This design was run with a modified .lib file in place of the original IHP SG13G2 PDK's. Gate delays, capacitances and power were changed (see the excerpt below), so these are not the results of the original IHP SG13G2. The PDK's .lef, .gds and wire RC files are unchanged.

File: src/rtl/round_timer_ctrl_pkg.sv
// rtl/round_timer_ctrl_pkg.sv - shared FSM encoding and default level timing constants
package round_timer_ctrl_pkg;

  typedef enum logic [2:0] {
    S_IDLE  = 3'd0,
    S_ARM   = 3'd1,
    S_RUN   = 3'd2,
    S_PAUSE = 3'd3,
    S_DONE  = 3'd4
  } state_t;

  localparam int DEF_T0         = 60;
  localparam int DEF_T1         = 45;
  localparam int DEF_T2         = 30;
  localparam int DEF_T3         = 20;
  localparam int DEF_STEP       = 5;
  localparam int DEF_MIN_TIME   = 10;
  localparam int DEF_MAX_ROUNDS = 5;
  localparam int DEF_WARN_TH    = 10;

endpackage

File: src/rtl/edge_pulse.sv
// rtl/edge_pulse.sv - rising-edge detector producing a one-cycle pulse
module edge_pulse (
  input  logic clk,
  input  logic rst,
  input  logic din,
  output logic pulse
);

  logic prev_q;
  logic prev_d;

  always_comb begin
    prev_d = din;
  end

  always_ff @(posedge clk or posedge rst) begin
    if (rst) prev_q <= 1'b0;
    else     prev_q <= prev_d;
  end

  assign pulse = din & ~prev_q;

endmodule

File: src/rtl/round_timer_ctrl.sv
// rtl/round_timer_ctrl.sv - round-based game controller driving a seconds countdown stage
module round_timer_ctrl
  import round_timer_ctrl_pkg::*;
#(
  parameter int T0         = DEF_T0,
  parameter int T1         = DEF_T1,
  parameter int T2         = DEF_T2,
  parameter int T3         = DEF_T3,
  parameter int STEP       = DEF_STEP,
  parameter int MIN_TIME   = DEF_MIN_TIME,
  parameter int MAX_ROUNDS = DEF_MAX_ROUNDS,
  parameter int WARN_TH    = DEF_WARN_TH
) (
  input  logic        CLK_count,
  input  logic        rst,
  input  logic        btn_start,
  input  logic        btn_pause,
  input  logic        hit,
  input  logic [1:0]  level_sel,
  input  logic [29:0] last_time,
  output logic [26:0] start_time,
  output logic        setting_change,
  output logic        clock_go,
  output logic [3:0]  round_num,
  output logic [15:0] score,
  output logic        warn,
  output logic        game_over,
  output logic        win
);

  state_t      state_q, state_d;
  logic [1:0]  level_q, level_d;
  logic [3:0]  round_q, round_d;
  logic [15:0] score_q, score_d;
  logic        win_q, win_d;
  logic [26:0] start_time_q, start_time_d;
  logic        start_p, pause_p, hit_p;
  logic [16:0] score_sum;

  edge_pulse u_start (.clk(CLK_count), .rst(rst), .din(btn_start), .pulse(start_p));
  edge_pulse u_pause (.clk(CLK_count), .rst(rst), .din(btn_pause), .pulse(pause_p));
  edge_pulse u_hit   (.clk(CLK_count), .rst(rst), .din(hit),       .pulse(hit_p));

  // Shrinking round time with a floor; the subtraction is guarded so it never wraps.
  function automatic logic [26:0] round_time(input logic [1:0] lvl, input logic [3:0] rnd);
    logic [26:0] base, dec, diff;
    case (lvl)
      2'd0:    base = 27'(T0);
      2'd1:    base = 27'(T1);
      2'd2:    base = 27'(T2);
      default: base = 27'(T3);
    endcase
    dec  = (27'(rnd) - 27'd1) * 27'(STEP);
    diff = (dec >= base) ? 27'd0 : base - dec;
    return (diff > 27'(MIN_TIME)) ? diff : 27'(MIN_TIME);
  endfunction

  always_comb begin
    state_d      = state_q;
    level_d      = level_q;
    round_d      = round_q;
    score_d      = score_q;
    win_d        = win_q;
    start_time_d = start_time_q;
    score_sum    = {1'b0, score_q} + {1'b0, last_time[15:0]};
    case (state_q)
      S_IDLE, S_DONE: begin
        if (start_p) begin
          state_d      = S_ARM;
          level_d      = level_sel;
          round_d      = 4'd1;
          score_d      = 16'd0;
          win_d        = 1'b0;
          start_time_d = round_time(level_sel, 4'd1);
        end
      end
      S_ARM: state_d = S_RUN;
      S_RUN: begin
        if (hit_p) begin
          score_d = score_sum[16] ? 16'hFFFF : score_sum[15:0];
          if (round_q == 4'(MAX_ROUNDS)) begin
            state_d = S_DONE;
            win_d   = 1'b1;
          end else begin
            state_d      = S_ARM;
            round_d      = round_q + 4'd1;
            start_time_d = round_time(level_q, round_q + 4'd1);
          end
        end else if (last_time == 30'd0) begin
          state_d = S_DONE;
          win_d   = 1'b0;
        end else if (pause_p) begin
          state_d = S_PAUSE;
        end
      end
      S_PAUSE: if (pause_p) state_d = S_RUN;
      default: state_d = S_IDLE;
    endcase
  end

  always_ff @(posedge CLK_count or posedge rst) begin
    if (rst) begin
      state_q      <= S_IDLE;
      level_q      <= 2'd0;
      round_q      <= 4'd1;
      score_q      <= 16'd0;
      win_q        <= 1'b0;
      start_time_q <= 27'(T0);
    end else begin
      state_q      <= state_d;
      level_q      <= level_d;
      round_q      <= round_d;
      score_q      <= score_d;
      win_q        <= win_d;
      start_time_q <= start_time_d;
    end
  end

  assign start_time     = start_time_q;
  assign round_num      = round_q;
  assign score          = score_q;
  assign setting_change = (state_q == S_IDLE) || (state_q == S_ARM);
  assign clock_go       = (state_q == S_RUN);
  assign game_over      = (state_q == S_DONE);
  assign win            = win_q && (state_q == S_DONE);
  assign warn           = ((state_q == S_RUN) || (state_q == S_PAUSE)) &&
                          (last_time != 30'd0) && (last_time <= 30'(WARN_TH));

endmodule

File: config.mk
export PLATFORM = ihp-sg13g2
export DESIGN_NAME = round_timer_ctrl
export DESIGN_NICKNAME = d
export VERILOG_FILES = /design/src/rtl/round_timer_ctrl_pkg.sv /design/src/rtl/edge_pulse.sv /design/src/rtl/round_timer_ctrl.sv
export SDC_FILE = /design/constraint.sdc
export NUM_CORES = 1
export LEC_CHECK = 0
export BUFFER_PORTS_ARGS = -buffer_cell sg13g2_buf_2
export CAP_MARGIN = 0
export CELL_PAD_IN_SITES_DETAIL_PLACEMENT = 0
export CELL_PAD_IN_SITES_GLOBAL_PLACEMENT = 2
export CORE_MARGIN = 20
export CORE_UTILIZATION = 29
export CTS_CLUSTER_SIZE = 4
export DETAILED_ROUTE_END_ITERATION = 7
export LIB_FILES = /design/modified/sg13g2_stdcell_typ_1p20V_25C.lib
export PLACE_DENSITY_LB_ADDON = 0.15
export SLEW_MARGIN = 20
export SYNTH_ARGS = -nofsm -noshare
export SYNTH_HDL_FRONTEND = slang
export SYNTH_SLANG_ARGS = --single-unit
File: constraint.sdc
create_clock -name CLK_count -period 3.22 [get_ports CLK_count]
set_input_delay 0.483 -clock CLK_count [delete_from_list [all_inputs] [get_ports CLK_count]]
set_output_delay 0.483 -clock CLK_count [all_outputs]
set_load 0.02 [all_outputs]
File: ihp-sg13g2_excerpts/config.mk
# From ihp-sg13g2/config.mk (excerpt)
# A value set with ?= is a default, which the design's own settings replace.
export DONT_USE_CELLS += \
sg13g2_lgcp_1 \
sg13g2_sighold \
sg13g2_slgcp_1 \
sg13g2_dfrbp_2
export CORE_MARGIN ?= 17.5
export PLACE_DENSITY ?= 0.65
export MIN_ROUTING_LAYER    ?= Metal2
export MAX_ROUTING_LAYER    ?= Metal5
File: ihp-sg13g2_excerpts/tech.lef
# From ihp-sg13g2/lef/sg13g2_tech.lef (excerpt)
LAYER Metal1
  TYPE ROUTING ;
  DIRECTION HORIZONTAL ;
  PITCH 0.42 ;
  WIDTH 0.16 ;
END Metal1
LAYER Metal2
  TYPE ROUTING ;
  DIRECTION VERTICAL ;
  PITCH 0.48 ;
  WIDTH 0.20 ;
END Metal2
LAYER Metal3
  TYPE ROUTING ;
  DIRECTION HORIZONTAL ;
  PITCH 0.42 ;
  WIDTH 0.20 ;
END Metal3
LAYER Metal4
  TYPE ROUTING ;
  DIRECTION VERTICAL ;
  PITCH 0.48 ;
  WIDTH 0.20 ;
END Metal4
LAYER Metal5
  TYPE ROUTING ;
  DIRECTION HORIZONTAL ;
  PITCH 0.42 ;
  WIDTH 0.20 ;
END Metal5
# From ihp-sg13g2/lef/sg13g2_stdcell.lef (excerpt)
SITE CoreSite
  CLASS CORE ;
  SIZE 0.48 BY 3.78 ;
END CoreSite
File: ihp-sg13g2_excerpts/setRC.tcl
# From ihp-sg13g2/setRC.tcl (excerpt)
# Resistance in kohm and capacitance in pF, per um of wire. Final timing uses extracted values instead.
set_layer_rc -layer Metal2 -resistance 2.53519E-03 -capacitance 1.69121E-04
set_layer_rc -layer Metal3 -resistance 1.54329E-03 -capacitance 1.82832E-04
set_layer_rc -layer Metal4 -resistance 6.31424E-04 -capacitance 1.66454E-04
set_layer_rc -layer Metal5 -resistance 6.84051E-04 -capacitance 8.57431E-05
set_wire_rc -signal -resistance 2.07259E-03 -capacitance 1.73072E-04
set_wire_rc -clock -resistance 2.48603E-03 -capacitance 1.44812E-04
File: ihp-sg13g2_excerpts/modified/cells.lib
/* modified .lib (not the original values) */
/* Excerpt of the modified library that the flow read. Cells: for some kinds of gate, the type with
   the most total area after synthesis of the first run. It also covers part of the worst setup path
   after layout of the first run. Delay tables are given for some arcs of that path, cut to the rows
   and columns near its slews and loads. Of an arc's conditions, only those that set its delay on
   the path are kept. Further tables are examples, with their first few index points only.
   Everything else is left out. */
/* /design/modified/sg13g2_stdcell_typ_1p20V_25C.lib (modified) */
library (sg13g2_stdcell_typ_1p20V_25C) {
  delay_model : table_lookup;
  capacitive_load_unit (1,pf);
  leakage_power_unit : "1pW";
  time_unit : "1ns";
  voltage_unit : "1V";
  input_threshold_pct_fall : 50;
  input_threshold_pct_rise : 50;
  nom_voltage : 1.2;
  output_threshold_pct_fall : 50;
  output_threshold_pct_rise : 50;
  slew_lower_threshold_pct_fall : 20;
  slew_lower_threshold_pct_rise : 20;
  slew_upper_threshold_pct_fall : 80;
  slew_upper_threshold_pct_rise : 80;
  power_lut_template (POWER_7x7ds1) {
    variable_1 : input_transition_time;
    variable_2 : total_output_net_capacitance;
  }
  lu_table_template (TIMING_DELAY_7x7ds1) {
    variable_1 : input_net_transition;
    variable_2 : total_output_net_capacitance;
  }
  power_lut_template (passive_POWER_7x1ds1) {
    variable_1 : input_transition_time;
  }
  cell (sg13g2_a21oi_1) {
    area : 9.072;
    cell_leakage_power : 66.3967;
    pin (Y) {
      direction : "output";
      function : "!((A1*A2)+B1)";
      max_capacitance : 0.3;
    }
    pin (A1) {
      direction : "input";
      capacitance : 0.00283308;
    }
    pin (A2) {
      direction : "input";
      capacitance : 0.00286652;
    }
    pin (B1) {
      direction : "input";
      capacitance : 0.00270559;
    }
  }
  cell (sg13g2_a22oi_1) {
    area : 10.8486;
    pin (Y) {
      direction : "output";
      function : "!((A1*A2)+(B1*B2))";
      max_capacitance : 0.3;
      timing () {
        related_pin : "A2";
        timing_sense : negative_unate;
        timing_type : combinational;
        when : "(A1 * B1)";
        cell_rise (TIMING_DELAY_7x7ds1) {
          index_1 ("0.0186, 0.0966, 0.174");
          index_2 ("0.001, 0.0234, 0.039");
          values ( \
            "0.103138, 0.322846, 0.473159", \
            "0.153614, 0.379598, 0.53084", \
            "0.185213, 0.427237, 0.579602" \
          );
        }
      }
    }
    pin (A1) {
      direction : "input";
      capacitance : 0.00291739;
    }
    pin (A2) {
      direction : "input";
      capacitance : 0.00290995;
    }
    pin (B1) {
      direction : "input";
      capacitance : 0.0028556;
    }
    pin (B2) {
      direction : "input";
      capacitance : 0.00283447;
    }
  }
  cell (sg13g2_and2_1) {
    area : 9.072;
    cell_leakage_power : 116.969;
    pin (X) {
      direction : "output";
      function : "(A*B)";
      max_capacitance : 0.3;
      timing () {
        related_pin : "A";
        timing_sense : positive_unate;
        timing_type : combinational;
        cell_rise (TIMING_DELAY_7x7ds1) {
          index_1 ("0.0186, 0.0966, 0.174");
          index_2 ("0.001, 0.0234, 0.039");
          values ( \
            "0.0994462, 0.202623, 0.268178", \
            "0.147731, 0.252368, 0.317808", \
            "0.179416, 0.285293, 0.351072" \
          );
        }
      }
    }
    pin (A) {
      direction : "input";
      capacitance : 0.00249171;
    }
    pin (B) {
      direction : "input";
      capacitance : 0.0024854;
    }
  }
  cell (sg13g2_buf_1) {
    area : 7.2576;
    cell_leakage_power : 86.0473;
    pin (X) {
      direction : "output";
      function : "A";
      max_capacitance : 0.3;
    }
    pin (A) {
      direction : "input";
      capacitance : 0.00233129;
    }
  }
  cell (sg13g2_buf_2) {
    area : 9.072;
    pin (X) {
      direction : "output";
      function : "A";
      max_capacitance : 0.6;
      timing () {
        related_pin : "A";
        timing_sense : positive_unate;
        timing_type : combinational;
        cell_fall (TIMING_DELAY_7x7ds1) {
          index_1 ("0.174, 0.3294");
          index_2 ("0.001, 0.0468");
          values ( \
            "0.180561, 0.277001", \
            "0.230703, 0.334232" \
          );
        }
      }
    }
    pin (A) {
      direction : "input";
      capacitance : 0.00269784;
    }
  }
  cell (sg13g2_dfrbpq_1) {
    area : 48.9888;
    cell_leakage_power : 321.625;
    pin (Q) {
      direction : "output";
      function : "IQ";
      max_capacitance : 0.3;
    }
    pin (CLK) {
      direction : "input";
      capacitance : 0.00216035;
      internal_power () {
        rise_power (passive_POWER_7x1ds1) {
          index_1 ("0.0186, 0.0966");
          values ( \
            "0.0133666, 0.0128992" \
          );
        }
      }
    }
    pin (D) {
      direction : "input";
      capacitance : 0.0011073;
    }
    pin (RESET_B) {
      direction : "input";
      capacitance : 0.00396759;
    }
    ff (IQ,IQN) {
      clear : "RESET_B'";
      clocked_on : "CLK";
      next_state : "D";
    }
  }
  cell (sg13g2_dfrbpq_2) {
    area : 50.8032;
    pin (Q) {
      direction : "output";
      function : "IQ";
      max_capacitance : 0.6;
      timing () {
        related_pin : "CLK";
        timing_sense : non_unate;
        timing_type : rising_edge;
        cell_fall (TIMING_DELAY_7x7ds1) {
          index_1 ("0.0186, 0.0966");
          index_2 ("0.001, 0.0468, 0.078");
          values ( \
            "0.243522, 0.334587, 0.385773", \
            "0.298385, 0.389344, 0.440586" \
          );
        }
      }
    }
    pin (CLK) {
      direction : "input";
      capacitance : 0.00216767;
    }
    pin (D) {
      direction : "input";
      capacitance : 0.00111016;
    }
    pin (RESET_B) {
      direction : "input";
      capacitance : 0.00400196;
    }
    ff (IQ,IQN) {
      clear : "RESET_B'";
      clocked_on : "CLK";
      next_state : "D";
    }
  }
  cell (sg13g2_inv_1) {
    area : 5.4432;
    cell_leakage_power : 45.3623;
    pin (Y) {
      direction : "output";
      function : "!(A)";
      max_capacitance : 0.3;
      timing () {
        related_pin : "A";
        timing_sense : negative_unate;
        timing_type : combinational;
        cell_rise (TIMING_DELAY_7x7ds1) {
          index_1 ("0.0186, 0.0966");
          index_2 ("0.001, 0.0234");
          values ( \
            "0.0215929, 0.0891417", \
            "0.0418251, 0.133748" \
          );
        }
      }
    }
    pin (A) {
      direction : "input";
      capacitance : 0.00226529;
    }
  }
  cell (sg13g2_mux2_1) {
    area : 18.144;
    cell_leakage_power : 243.876;
    pin (X) {
      direction : "output";
      function : "(!S*A0)+(S*A1)";
      max_capacitance : 0.3;
      timing () {
        related_pin : "A0";
        timing_sense : positive_unate;
        timing_type : combinational;
        cell_rise (TIMING_DELAY_7x7ds1) {
          index_1 ("0.0186, 0.0966, 0.174");
          index_2 ("0.001, 0.0234, 0.039");
          values ( \
            "0.101869, 0.192928, 0.250164", \
            "0.147661, 0.239148, 0.296509", \
            "0.178822, 0.271461, 0.329006" \
          );
        }
      }
    }
    pin (A0) {
      direction : "input";
      capacitance : 0.0025303;
    }
    pin (A1) {
      direction : "input";
      capacitance : 0.002625;
    }
    pin (S) {
      direction : "input";
      capacitance : 0.00459578;
    }
  }
  cell (sg13g2_nand2_1) {
    area : 7.2576;
    cell_leakage_power : 56.8719;
    pin (Y) {
      direction : "output";
      function : "!(A*B)";
      max_capacitance : 0.3;
    }
    pin (A) {
      direction : "input";
      capacitance : 0.00216445;
    }
    pin (B) {
      direction : "input";
      capacitance : 0.00223359;
    }
  }
  cell (sg13g2_nand4_1) {
    area : 10.8864;
    pin (Y) {
      direction : "output";
      function : "!(A*B*C*D)";
      max_capacitance : 0.3;
      timing () {
        related_pin : "A";
        timing_sense : negative_unate;
        timing_type : combinational;
        cell_rise (TIMING_DELAY_7x7ds1) {
          index_1 ("0.0186, 0.0966");
          index_2 ("0.001, 0.0234");
          values ( \
            "0.049603, 0.165169", \
            "0.095596, 0.243876" \
          );
        }
      }
    }
    pin (A) {
      direction : "input";
      capacitance : 0.00215327;
    }
    pin (B) {
      direction : "input";
      capacitance : 0.00225775;
    }
    pin (C) {
      direction : "input";
      capacitance : 0.0022718;
    }
    pin (D) {
      direction : "input";
      capacitance : 0.00224951;
    }
  }
  cell (sg13g2_nor2_1) {
    area : 7.2576;
    cell_leakage_power : 84.582;
    pin (Y) {
      direction : "output";
      function : "!(A+B)";
      max_capacitance : 0.3;
      internal_power () {
        related_pin : "B";
        rise_power (POWER_7x7ds1) {
          index_1 ("0.0186, 0.0966");
          index_2 ("0.001, 0.0234");
          values ( \
            "0.00395054, 0.00468944", \
            "0.003803, 0.00424148" \
          );
        }
      }
    }
    pin (A) {
      direction : "input";
      capacitance : 0.00285824;
    }
    pin (B) {
      direction : "input";
      capacitance : 0.00274392;
    }
  }
  cell (sg13g2_nor4_2) {
    area : 21.7728;
    pin (Y) {
      direction : "output";
      function : "!(A+B+C+D)";
      max_capacitance : 0.6;
      timing () {
        related_pin : "B";
        timing_sense : negative_unate;
        timing_type : combinational;
        cell_rise (TIMING_DELAY_7x7ds1) {
          index_1 ("0.0186, 0.0966");
          index_2 ("0.001, 0.0468");
          values ( \
            "0.11385, 0.407894", \
            "0.140996, 0.436462" \
          );
        }
      }
    }
    pin (A) {
      direction : "input";
      capacitance : 0.00541335;
    }
    pin (B) {
      direction : "input";
      capacitance : 0.00537413;
    }
    pin (C) {
      direction : "input";
      capacitance : 0.00533174;
    }
    pin (D) {
      direction : "input";
      capacitance : 0.00520193;
    }
  }
  cell (sg13g2_o21ai_1) {
    area : 9.072;
    cell_leakage_power : 73.4512;
    pin (Y) {
      direction : "output";
      function : "!((A1+A2)*B1)";
      max_capacitance : 0.3;
      timing () {
        related_pin : "A1";
        timing_sense : negative_unate;
        timing_type : combinational;
        cell_rise (TIMING_DELAY_7x7ds1) {
          index_1 ("0.0966, 0.174, 0.3294");
          index_2 ("0.001, 0.0234");
          values ( \
            "0.12872, 0.345643", \
            "0.153743, 0.383083", \
            "0.189243, 0.451603" \
          );
        }
      }
      internal_power () {
        related_pin : "B1";
        rise_power (POWER_7x7ds1) {
          index_1 ("0.0186, 0.0966");
          index_2 ("0.001, 0.0234");
          values ( \
            "0.00305527, 0.00398177", \
            "0.00277858, 0.00355597" \
          );
        }
      }
    }
    pin (A1) {
      direction : "input";
      capacitance : 0.00262981;
    }
    pin (A2) {
      direction : "input";
      capacitance : 0.00260567;
    }
    pin (B1) {
      direction : "input";
      capacitance : 0.00250351;
    }
  }
  cell (sg13g2_or2_1) {
    area : 9.072;
    cell_leakage_power : 112.597;
    pin (X) {
      direction : "output";
      function : "(A+B)";
      max_capacitance : 0.3;
      timing () {
        related_pin : "A";
        timing_sense : positive_unate;
        timing_type : combinational;
        cell_rise (TIMING_DELAY_7x7ds1) {
          index_1 ("0.0186, 0.0966, 0.174");
          index_2 ("0.001, 0.0234");
          values ( \
            "0.0901867, 0.195746", \
            "0.149649, 0.256045", \
            "0.187995, 0.295782" \
          );
        }
      }
    }
    pin (A) {
      direction : "input";
      capacitance : 0.00224656;
    }
    pin (B) {
      direction : "input";
      capacitance : 0.00209038;
    }
  }
  cell (sg13g2_tielo) {
    area : 7.2576;
    cell_leakage_power : 31.8164;
    pin (L_LO) {
      direction : "output";
      function : "0";
    }
  }
  cell (sg13g2_xnor2_1) {
    area : 14.5152;
    cell_leakage_power : 111.017;
    pin (Y) {
      direction : "output";
      function : "!(A^B)";
      max_capacitance : 0.3;
      timing () {
        related_pin : "A";
        timing_sense : non_unate;
        timing_type : combinational;
        cell_rise (TIMING_DELAY_7x7ds1) {
          index_1 ("0.0186, 0.0966, 0.174");
          index_2 ("0.001, 0.0234");
          values ( \
            "0.0826821, 0.283351", \
            "0.124545, 0.332246", \
            "0.150552, 0.374478" \
          );
        }
      }
    }
    pin (A) {
      direction : "input";
      capacitance : 0.00545314;
    }
    pin (B) {
      direction : "input";
      capacitance : 0.00493566;
    }
  }
}
The following results are with the modified .lib, not the original.
---- The excerpt's cells in the synthesized netlist of the first run ----
cells by type
  cell type         count  total area (um^2)
  dfrbpq_1          35     1714.6
  o21ai_1           51     462.7
  nor2_1            48     348.4
  buf_1             43     312.1
  a21oi_1           28     254.0
  nand2_1           35     254.0
  xnor2_1           16     232.2
  inv_1             29     157.9
  nand4_1           14     152.4
  and2_1            11     99.8
  a22oi_1           8      86.8
  mux2_1            4      72.6
  or2_1             8      72.6
  buf_2             2      18.1
  tielo             1      7.3
  other types (16)  109    1246.5
  all cells         442    5491.9

---- Slew, load and delay along the final worst setup path of the first run ----
Extracted parasitics: loads include the wires, and delays are computed at the effective capacitance, not at the whole load.
launch
  path kind ............................... flip-flop to flip-flop
  clock arrival at the launching flip-flop .. 0.3637 ns
arc by arc
  cell type  arc       edge in and out  wire delay to the input (ns)  slew at the input (ns)  load capacitance (pF)  arc delay (ns)  arrival at the output (ns)
  dfrbpq_2   CLK to Q  rise to fall     0.0000                        0.0610                  0.0181                 0.3072          0.6709
  a22oi_1    A2 to Y   fall to rise     0.0003                        0.0590                  0.0120                 0.2388          0.9100
  nand4_1    A to Y    rise to fall     0.0001                        0.2300                  0.0038                 0.2502          1.1603
  a221oi_1   C1 to Y   fall to rise     0.0000                        0.2029                  0.0040                 0.2354          1.3958
  a221oi_1   C1 to Y   rise to fall     0.0000                        0.2008                  0.0120                 0.1951          1.5909
  buf_2      A to X    fall to fall     0.0002                        0.2075                  0.0159                 0.2231          1.8142
  nand4_1    A to Y    fall to rise     0.0001                        0.0630                  0.0046                 0.0976          1.9119
  nand4_1    D to Y    rise to fall     0.0000                        0.0886                  0.0054                 0.2571          2.1690
  buf_2      A to X    fall to fall     0.0001                        0.1823                  0.0208                 0.2248          2.3940
  nor4_2     B to Y    fall to rise     0.0006                        0.0719                  0.0073                 0.1731          2.5676
  a21oi_2    A1 to Y   rise to fall     0.0000                        0.1724                  0.0066                 0.1616          2.7293
  o21ai_1    A1 to Y   fall to rise     0.0000                        0.1070                  0.0181                 0.2985          3.0278
  buf_8      A to X    rise to rise     0.0002                        0.2818                  0.0593                 0.2494          3.2775
  a21oi_2    A1 to Y   rise to fall     0.0008                        0.0760                  0.0056                 0.1130          3.3912
at the end point
  arrival ................................. 3.3913 ns
  required time ........................... 3.3660 ns
  slack ................................... -0.0253 ns

The following results are with the modified .lib, not the original.
==> flow_summary.json, run 1 <==
{
  "wirelength_mm": 15.17,
  "vias_per_cell": 5.704,
  "violations": "setup timing",
  "core_region_area_um2": 18160,
  "n_fill_cell": 1240,
  "placed_cells": 566,
  "cts_buffers": 9,
  "finalSetupViolations": 8,
  "die_h_um": 177.6,
  "crit_path_start_kind": "flop",
  "dr.pass1.iters": 4,
  "fin_util_pct": 37.99,
  "path_class": "flop to flop",
  "nets": 638,
  "vias": 3445,
  "drtIter0Drc": 194,
  "syn_avg_cell_area_um2": 12.43,
  "final_common_cell": "buf_1",
  "clk_pin_slew_worst_paths_ps": 60,
  "grt.overflow.total": 0,
  "total_power_mw": 2.633,
  "antenna_found_initial": 0,
  "grt_pass1_wl_mm": 23.39,
  "final_cell_mix": "buf_1 (98), buf_2 (78), o21ai_1 (51)",
  "clock_path_buffers": 2,
  "metal2_length_mm": 7.905,
  "max_cap_viol_count": 0,
  "pre_cts_ws_ps": -434.3,
  "cts_tree": "done",
  "syn_to_final_growth_pct": 25.64,
  "critical_path_peak_fanout": 8,
  "grt_max_degree": 9,
  "layout_min_cycle_time_ps": 3245,
  "whs_ps": 250.0,
  "cts.sinks": 35,
  "gp_congestion": 0.5215,
  "port_buffers": 67,
  "nWellTaps": 0,
  "yosys_warnings": 1,
  "netlist_instances": 442,
  "die_x_um": 177.6,
  "slew_headroom_pct": 82.23,
  "drv_fanout": 0,
  "ys.flop_type": "dfrbpq_1",
  "finalNonFillerCells": 604,
  "wl_metal3_mm": 6.987,
  "rsz0062_at_grt": "true",
  "finalClockSkew_ps": 10.15,
  "drc": 0,
  "start_util_pct": 30.24,
  "htreeDepth": 3,
  "final_max_slew_viol_count": 0,
  "ant_nets": 0,
  "vdd_drop_max_v": 0.003457,
  "synthesis.area_um2": 5492,
  "die_area_um2": 31550,
  "cp.arrival_ps": 3390,
  "dp_hpwl_mm": 12.18,
  "worstSetupEndpointType": "flop",
  "design_area_um2": 6900,
  "insertion_delay_ps": 370,
  "total_leakage_power_nw": 412.0,
  "wl_per_cell_um": 25.11,
  "ioPinCount": 89,
  "cts_hold_buf": 0,
  "hold_class": "input pin to flop",
  "fmax_mhz": 308.1,
  "metal4WireLength_um": 277,
  "fp-row-count": 35,
  "period_share_pct": 100.8,
  "ys_types": 31,
  "diodes": 0,
  "worst_pin_slew_ps": 445.5,
  "setup-tns-final_ps": -64.19,
  "final_layout_size_suffix_gt1_share_pct": 19.04,
  "root_buffer": "buf_4",
  "p_per_area_nw_per_um2": 381.6,
  "finalWorstSetupSlack_ps": -25.29,
  "seq_area_frac_synth_pct": 31.22,
  "required_ps": 3370,
  "track_usage_pct": 6.454,
  "outcome": "complete, but fails checks",
  "grt_pass1_vias": 3579,
  "placed_area_um2": 6497,
  "ys_ff_latch": 35,
  "hold_viol": 0
}
cells in the mapped netlist, drive strengths merged (8+ instances only):
| master | number | share of area, % |
|---|---|---|
| a21oi | 41 | 8.1 |
| a221oi | 9 | 2.4 |
| a22oi | 8 | 1.6 |
| and2 | 11 | 1.8 |
| buf | 49 | 7.2 |
| dfrbpq | 35 | 31 |
| inv | 29 | 2.9 |
| nand2 | 36 | 4.8 |
| nand3 | 24 | 4.0 |
| nand4 | 14 | 2.8 |
| nor2 | 48 | 6.3 |
| nor3 | 18 | 3.1 |
| nor4 | 13 | 2.6 |
| o21ai | 51 | 8.4 |
| or2 | 8 | 1.3 |
| xnor2 | 16 | 4.2 |
cell families (layout without fill, tap and decap cells):
family / count (synthesis) / after routing / synth area share [%]
compound gates: 113 / 113 / 21.37
xor+xnor: 20 / 20 / 5.286
buf+inv: 78 / 220 / 10.11
flops: 35 / 35 / 31.22
mux: 4 / 4 / 1.322
other cells: 1 / 21 / 0.1322
simple gates: 191 / 191 / 30.56
registers in the layout, indices dropped and copies added (netlist names):
signal,flops
score,16
start_time,6
round_num,4
state_q,3
level_q,2
u_hit.prev_q,1
u_pause.prev_q,1
u_start.prev_q,1
win_q,1
layout make-up:
cell class                      instances  area [um2]  area share [%]
Timing Repair Buffer                  177        1442           20.90
Inverter                               29       157.9           2.288
Tie cell                               21       152.4           2.209
Clock inverter                          5       27.22          0.3944
Sequential cell                        35        1722           24.95
Multi-Input combinational cell        328        3268           47.36
Clock buffer                            9       130.6           1.893
worst max-delay path: stages, from the launching register on:
cell,delay (ps)
dfrbpq_2,310
a22oi_1,240
nand4_1,250
a221oi_1,240
a221oi_1,200
buf_2,220
nand4_1,100
nand4_1,260
buf_2,220
nor4_2,170
a21oi_2,160
o21ai_1,300
buf_8,250
a21oi_2,110
final timing paths:
check	slack [ps]	cells after the start	from	end
setup reg to reg	-30	13	score[8]$_DFFE_PP0P_	score[7]$_DFFE_PP0P_
min in group asynchronous	590	2	rst	round_num[3]$_DFFE_PP0P_
hold / removal	250	1	btn_pause	u_pause.prev_q$_DFF_PP0_
max in group asynchronous	1780	4	rst	score[7]$_DFFE_PP0P_
hold reg to reg	440	2	start_time[3]$_DFFE_PP1P_	start_time[3]$_DFFE_PP1P_
setup / recovery	-30	13	score[8]$_DFFE_PP0P_	score[7]$_DFFE_PP0P_
report_power, final:
part           total, mW  switching, mW  internal, mW
Clock              0.226          0.102         0.124
Combinational       1.33          0.682         0.647
Sequential          1.08         0.0844         0.993
per-layer routing:
layer / vias to the layer above / global-route usage, % / share of wire [%]
Metal3: 52 / 10.70 / 46
Metal2: 1546 / 15.67 / 52
Metal4: 0 / 0 / 1.8
Metal5: - / 0 / 0
Metal1: 1847 / - / -
what timing repair did:
action,4_1_cts,5_1_grt
resized for setup,7,10
hold endpoints to repair,0,0
setup buffers,22,7
endpoints found under the setup margin,16,16
pin swaps,20,18
gates cloned,0,0
Power figures use the tool's default switching activity.
==> inputs of run 2 (changes only) <==
--- a/config.mk
+++ b/config.mk
@@ -5,16 +5,17 @@
 export SDC_FILE = /design/constraint.sdc
 export NUM_CORES = 1
 export LEC_CHECK = 0
-export BUFFER_PORTS_ARGS = -buffer_cell sg13g2_buf_2
 export CAP_MARGIN = 0
 export CELL_PAD_IN_SITES_DETAIL_PLACEMENT = 0
 export CELL_PAD_IN_SITES_GLOBAL_PLACEMENT = 2
 export CORE_MARGIN = 20
-export CORE_UTILIZATION = 29
+export CORE_UTILIZATION = 34
 export CTS_CLUSTER_SIZE = 4
 export DETAILED_ROUTE_END_ITERATION = 7
+export DONT_BUFFER_PORTS = 1
 export LIB_FILES = /design/modified/sg13g2_stdcell_typ_1p20V_25C.lib
 export PLACE_DENSITY_LB_ADDON = 0.15
+export SKIP_LAST_GASP = 1
 export SLEW_MARGIN = 20
 export SYNTH_ARGS = -nofsm -noshare
 export SYNTH_HDL_FRONTEND = slang
The following results are with the modified .lib, not the original.
==> run 2 against run 1 <==
The flow still finishes with violations (setup timing). Die area decreased by 11%. Total power decreased by 6.8%. Routed wire length decreased by 9.3%. Largest power group unchanged. Worst setup slack got worse by 46 ps. Critical endpoint unchanged. Sequential share of layout area increased by 3.3 points. Cell area decreased by 12%. Utilization increased by 1.8 points. Clock skew increased by 1.4 ps.
==> flow_summary.json, run 2 (synthesis gave the netlist of run 1 again) <==
{
  "outcome": "complete, but fails checks",
  "violations": "setup timing",
  "metal4WireLength_um": 190,
  "max_cap_viol_count": 0,
  "wl_metal3_mm": 6.190,
  "dp_hpwl_mm": 11.19,
  "worst_pin_slew_ps": 595.8,
  "cts_hold_buf": 0,
  "p_per_area_nw_per_um2": 402.0,
  "period_share_pct": 102.2,
  "fp-row-count": 32,
  "critical_path_peak_fanout": 8,
  "nWellTaps": 0,
  "multi_input_area_um2": 3251,
  "ioPinCount": 89,
  "vias_per_cell": 6.121,
  "syn_to_final_growth_pct": 11.10,
  "die_h_um": 167.1,
  "dr.pass1.iters": 4,
  "path_class": "flop to flop",
  "grt_max_degree": 15,
  "finalNonFillerCells": 514,
  "worstSetupEndpointType": "flop",
  "finalWorstSetupSlack_ps": -71.18,
  "insertion_delay_ps": 370,
  "start_util_pct": 35.83,
  "wl_per_cell_um": 26.76,
  "finalSetupViolations": 11,
  "root_buffer": "buf_4",
  "hold_viol": 0,
  "cts_buffers": 9,
  "die_x_um": 167.1,
  "port_buffers": 0,
  "vias": 3146,
  "grt_pass1_wl_mm": 21.60,
  "r2r_slack_ps": -70,
  "grt.overflow.total": 0,
  "final_layout_size_suffix_gt1_share_pct": 8.171,
  "drv_fanout": 0,
  "n_fill_cell": 1031,
  "die_area_um2": 27920,
  "rsz0062_at_grt": "true",
  "largest_reg_flops": 16,
  "total_leakage_power_nw": 335.9,
  "diodes": 0,
  "gp_congestion": 0.5426,
  "cts.sinks": 35,
  "track_usage_pct": 6.732,
  "core_region_area_um2": 15330,
  "fmax_mhz": 303.8,
  "nets": 548,
  "drc": 0,
  "vdd_drop_max_v": 0.004473,
  "final_common_cell": "buf_1",
  "drtIter0Drc": 151,
  "layout_min_cycle_time_ps": 3291,
  "metal2_length_mm": 7.374,
  "htreeDepth": 3,
  "clk_pin_slew_worst_paths_ps": 60,
  "whs_ps": 145.7,
  "crit_path_start_kind": "flop",
  "cts_tree": "done",
  "final_max_slew_viol_count": 0,
  "grt_pass1_vias": 3168,
  "slew_headroom_pct": 76.24,
  "antenna_found_initial": 0,
  "placed_cells": 487,
  "required_ps": 3360,
  "finalClockSkew_ps": 11.59,
  "clock_path_buffers": 2,
  "final_cell_mix": "buf_1 (79), o21ai_1 (51), nor2_1 (48)",
  "cp.arrival_ps": 3440,
  "ant_nets": 0,
  "hold_class": "input pin to flop",
  "final-seq-area_um2": 1722,
  "wirelength_mm": 13.76
}
[run 2: changes by cell type in the layout (fill, tap and decap cells not counted)]
cell / before / now
a21oi_1: 25 / 26
nor4_2: 2 / 1
nor4_1: 11 / 12
buf_2: 78 / 7
a21oi_2: 16 / 15
buf_1: 98 / 79
[run 2: final cells by class]
| type | instances | area share, % |
|---|---|---|
| clock buffers | 9 | 2.141 |
| inverters | 29 | 2.587 |
| multi-input cells | 328 | 53.29 |
| clock inverters | 5 | 0.4460 |
| repair buffers | 87 | 10.82 |
| tie cells | 21 | 2.498 |
| flip-flops and latches | 35 | 28.22 |
[run 2: what timing repair did]
item	CTS	global route
setup buffers	8	5
endpoints found under the setup margin	14	16
pin swaps	9	6
resized for setup	8	4
[run 2: final timing paths]
kind	startpoint	end	cells past startpoint
setup reg to reg	score[8]$_DFFE_PP0P_	score[7]$_DFFE_PP0P_	13
hold reg to reg	start_time[5]$_DFFE_PP1P_	start_time[5]$_DFFE_PP1P_	2
hold / removal	hit	u_hit.prev_q$_DFF_PP0_	0
setup / recovery	score[8]$_DFFE_PP0P_	score[7]$_DFFE_PP0P_	13
max in group asynchronous	rst	score[8]$_DFFE_PP0P_	3
min in group asynchronous	rst	u_hit.prev_q$_DFF_PP0_	1
[run 2: worst max-delay path, stage by stage (launching register included)]
cell and delay (ps):
dfrbpq_2 280, a22oi_1 240, nand4_1 270, a221oi_1 260, a221oi_1 190, buf_2 220, nand4_1 100, nand4_1 330
buf_2 250, nor4_2 140, a21oi_2 180, o21ai_1 290, buf_8 250, a21oi_2 100
[run 2: where the power goes]
group	switching, mW	internal, mW
clock network	0.0967	0.124
logic	0.593	0.532
registers	0.113	0.994
[run 2: stage by stage]
step / setup WS [ps] / total power [mW] / area [um2] / utilization [%] / setup TNS (ps)
floorplan: 99.50 / 1.913 / 5637 / - / 0
global placement: -336.8 / 2.205 / 5795 / 37.81 / -4093
detailed placement: -387.5 / 2.202 / 5795 / 37.81 / -4615
CTS: -5.330 / 2.454 / 6049 / 39.47 / -15.35
global route: -377.6 / 2.628 / 6102 / 39.81 / -5015
finish: -71.18 / 2.453 / 6102 / 39.81 / -580.9
[run 2: layer usage]
layer	global-route usage, %	part of all wire (%)	vias to the layer above
Metal5	0	0	-
Metal4	0	1.4	0
Metal3	10.49	45	44
Metal2	17.23	54	1443
Metal1	-	-	1659
==> inputs of run 3 (changes only) <==
--- a/config.mk
+++ b/config.mk
@@ -15,8 +15,10 @@
 export DONT_BUFFER_PORTS = 1
 export LIB_FILES = /design/modified/sg13g2_stdcell_typ_1p20V_25C.lib
 export PLACE_DENSITY_LB_ADDON = 0.15
+export SETUP_SLACK_MARGIN = 0.05
 export SKIP_LAST_GASP = 1
 export SLEW_MARGIN = 20
 export SYNTH_ARGS = -nofsm -noshare
 export SYNTH_HDL_FRONTEND = slang
+export SYNTH_HIERARCHICAL = 1
 export SYNTH_SLANG_ARGS = --single-unit
The following results are with the modified .lib, not the original.
==> run 3 against run 2 <==
The run now ends clean. Clock skew shrank 1.5 ps. Register-to-register slack better by 340 ps. Combinational power rose by 7%. Worst hold slack gained 8.8 ps. Area after synthesis decreased by 6.3%. Largest power group unchanged.
==> flow_summary.json, run 3 <==
{
  "outcome": "completed",
  "wirelength_mm": 12.30,
  "syn_to_final_growth_pct": 6.314,
  "path_buf_inv": 0,
  "total_leakage_power_nw": 322.4,
  "vdd_drop_max_v": 0.009598,
  "start_util_pct": 35.86,
  "fin_util_pct": 38.13,
  "hold_depth": 0,
  "rsz0062_at_grt": "false",
  "timing.rr.end": "score[14]$_DFFE_PP0P_",
  "ys_types": 34,
  "drc": 0,
  "dp_hpwl_mm": 10.01,
  "grt_max_degree": 10,
  "die_area_um2": 26570,
  "synth_largest_area_cell": "dfrbpq_1",
  "layout_min_cycle_time_ps": 2950,
  "nets": 478,
  "ys.flop_type": "dfrbpq_1",
  "final_layout_size_suffix_gt1_share_pct": 6.532,
  "synth_area_leaders": "dfrbpq_1 (33%), o21ai_1 (9.3%), a221oi_1 (6.8%)",
  "final_max_slew_viol_count": 0,
  "yosys.area.top_type_share_pct": 33.34,
  "dr.pass1.iters": 4,
  "wl_per_cell_um": 27.70,
  "yosysMostFrequentCell": "o21ai_1",
  "n_fill_cell": 965,
  "netlist_top_cells_count": "o21ai_1 (53), inv_1 (41), dfrbpq_1 (35)",
  "drv_fanout": 0,
  "vias": 2790,
  "path_class": "flop to flop",
  "final-seq-area_um2": 1720,
  "gp_congestion": 0.5271,
  "worst_pin_slew_ps": 589.4,
  "drtIter0Drc": 150,
  "cp_cell_sequence": "a22oi_1, o21ai_1, a221oi_1, nor4_2, a221oi_1, nand2b_2, a221oi_1, o21ai_1, a221oi_1",
  "grt_pass1_wl_mm": 19.30,
  "cts_tree": "done",
  "ys_ff_latch": 35,
  "rr_startpoint": "score[1]$_DFFE_PP0P_",
  "max_cap_viol_count": 0,
  "r2r_slack_ps": 270,
  "hold_viol": 0,
  "die_h_um": 163,
  "grt_pass1_vias": 2913,
  "clock_path_buffers": 2,
  "slew_headroom_pct": 76.49,
  "track_usage_pct": 6.533,
  "multi_input_area_um2": 2889,
  "clk_pin_slew_worst_paths_ps": 60,
  "slowest_delay_ps": 380,
  "grt.overflow.total": 0,
  "worstSetupEndpointType": "flop",
  "slowest_stage": "a221oi_1",
  "vias_per_cell": 6.284,
  "synth_comb_area_leader": "simple AND/OR/NAND/NOR gates",
  "htreeDepth": 3,
  "netlist_instances": 403,
  "final_cell_mix": "o21ai_1 (53), inv_1 (46), buf_1 (35)",
  "syn_avg_cell_area_um2": 12.76,
  "ioPinCount": 89,
  "fmax_mhz": 339.0,
  "synth-compound-area-share_pct": 25.00,
  "final_common_cell": "o21ai_1",
  "whs_endpoint": "u_start/prev_q$_DFF_PP0_",
  "core_region_area_um2": 14340,
  "cp_top_family": "compound AO/OA/AOI/OAI gates",
  "r2r_cells": 9,
  "diodes": 0,
  "root_buffer": "buf_4",
  "period_share_pct": 91.62,
  "antenna_found_initial": 0,
  "hold_class": "input pin to flop",
  "die_x_um": 163,
  "synthSimpleGateAreaFrac_pct": 26.39,
  "nWellTaps": 0,
  "cp_common_cell": "a221oi_1",
  "crit_path_start_kind": "flop",
  "yosys_warnings": 6,
  "cts_buffers": 9,
  "fp-row-count": 31,
  "finalSetupViolations": 0,
  "synth_xor_area_share_pct": 3.386,
  "min-delay-start": "btn_start",
  "cts.sinks": 35,
  "seq_area_frac_synth_pct": 33.34,
  "largest_reg_flops": 16,
  "muxShareOfSynthArea_pct": 1.058,
  "port_buffers": 0,
  "ant_nets": 0,
  "critical_path_peak_fanout": 5,
  "p_per_area_nw_per_um2": 475.0,
  "required_ps": 3360,
  "total_power_mw": 2.598,
  "synthesis.area_um2": 5144,
  "cp.arrival_ps": 3090,
  "finalClockSkew_ps": 10.11,
  "insertion_delay_ps": 370
}
## run 3: stage by stage
step	hold slack, ps	cell area, um2	TNS (ps)	instances	worst slack, ps
5_1_grt	108.2	5469	0	444	29.96
3_5_place_dp	397.5	5236	-32.71	425	-16.82
3_3_place_gp	388.8	5236	0	425	63.88
4_1_cts	136.5	5394	0	439	67.84
6_report	154.5	5469	0	444	269.8
2_1_floorplan	367.1	5289	0	423	368.5
## run 3: timing repair
item,in CTS,in global routing
setup buffers,0,5
gates resized for setup,0,10
endpoints found under the setup margin,0,14
hold buffers,0,0
endpoints found under the hold margin,0,0
## run 3: worst max path at each step
stage / from / end / cells after the start
global route: score[1]$_DFFE_PP0P_ / score[14]$_DFFE_PP0P_ / 9
detailed placement: last_time[3] / score[4]$_DFFE_PP0P_ / 10
global placement: last_time[3] / score[1]$_DFFE_PP0P_ / 10
finish: score[1]$_DFFE_PP0P_ / score[14]$_DFFE_PP0P_ / 9
CTS: score[4]$_DFFE_PP0P_ / score[7]$_DFFE_PP0P_ / 10
floorplan: last_time[3] / score[13]$_DFFE_PP0P_ / 11
## run 3: logic make-up after synthesis
logic type	Yosys count
multiplexers	3
flip-flops	35
buffers and inverters	74
AND/OR/NAND/NOR	155
AO/OA/AOI/OAI	123
other	1
XOR/XNOR	12
## run 3: power by group
part	switching, mW	internal (mW)
clock	0.103	0.124
sequential	0.152	1.01
combinational	0.625	0.583
total	0.880	1.72
## run 3: metal layers
metal,wire [um],vias up,part of all wire (%),global-route usage (%)
Metal1,-,1477,-,-
Metal2,6429,1283,52,15.77
Metal3,5763,30,47,10.88
Metal4,108,0,0.88,0.03455
Metal5,0,-,0,0
## run 3: area by class of cell
type	count	area share, %
Multi-Input combinational cell	293	52.82
Sequential cell	35	31.45
Timing Repair Buffer	39	5.839
Inverter	42	4.214
Tie cell	21	2.787
Clock buffer	9	2.389
Clock inverter	5	0.4977
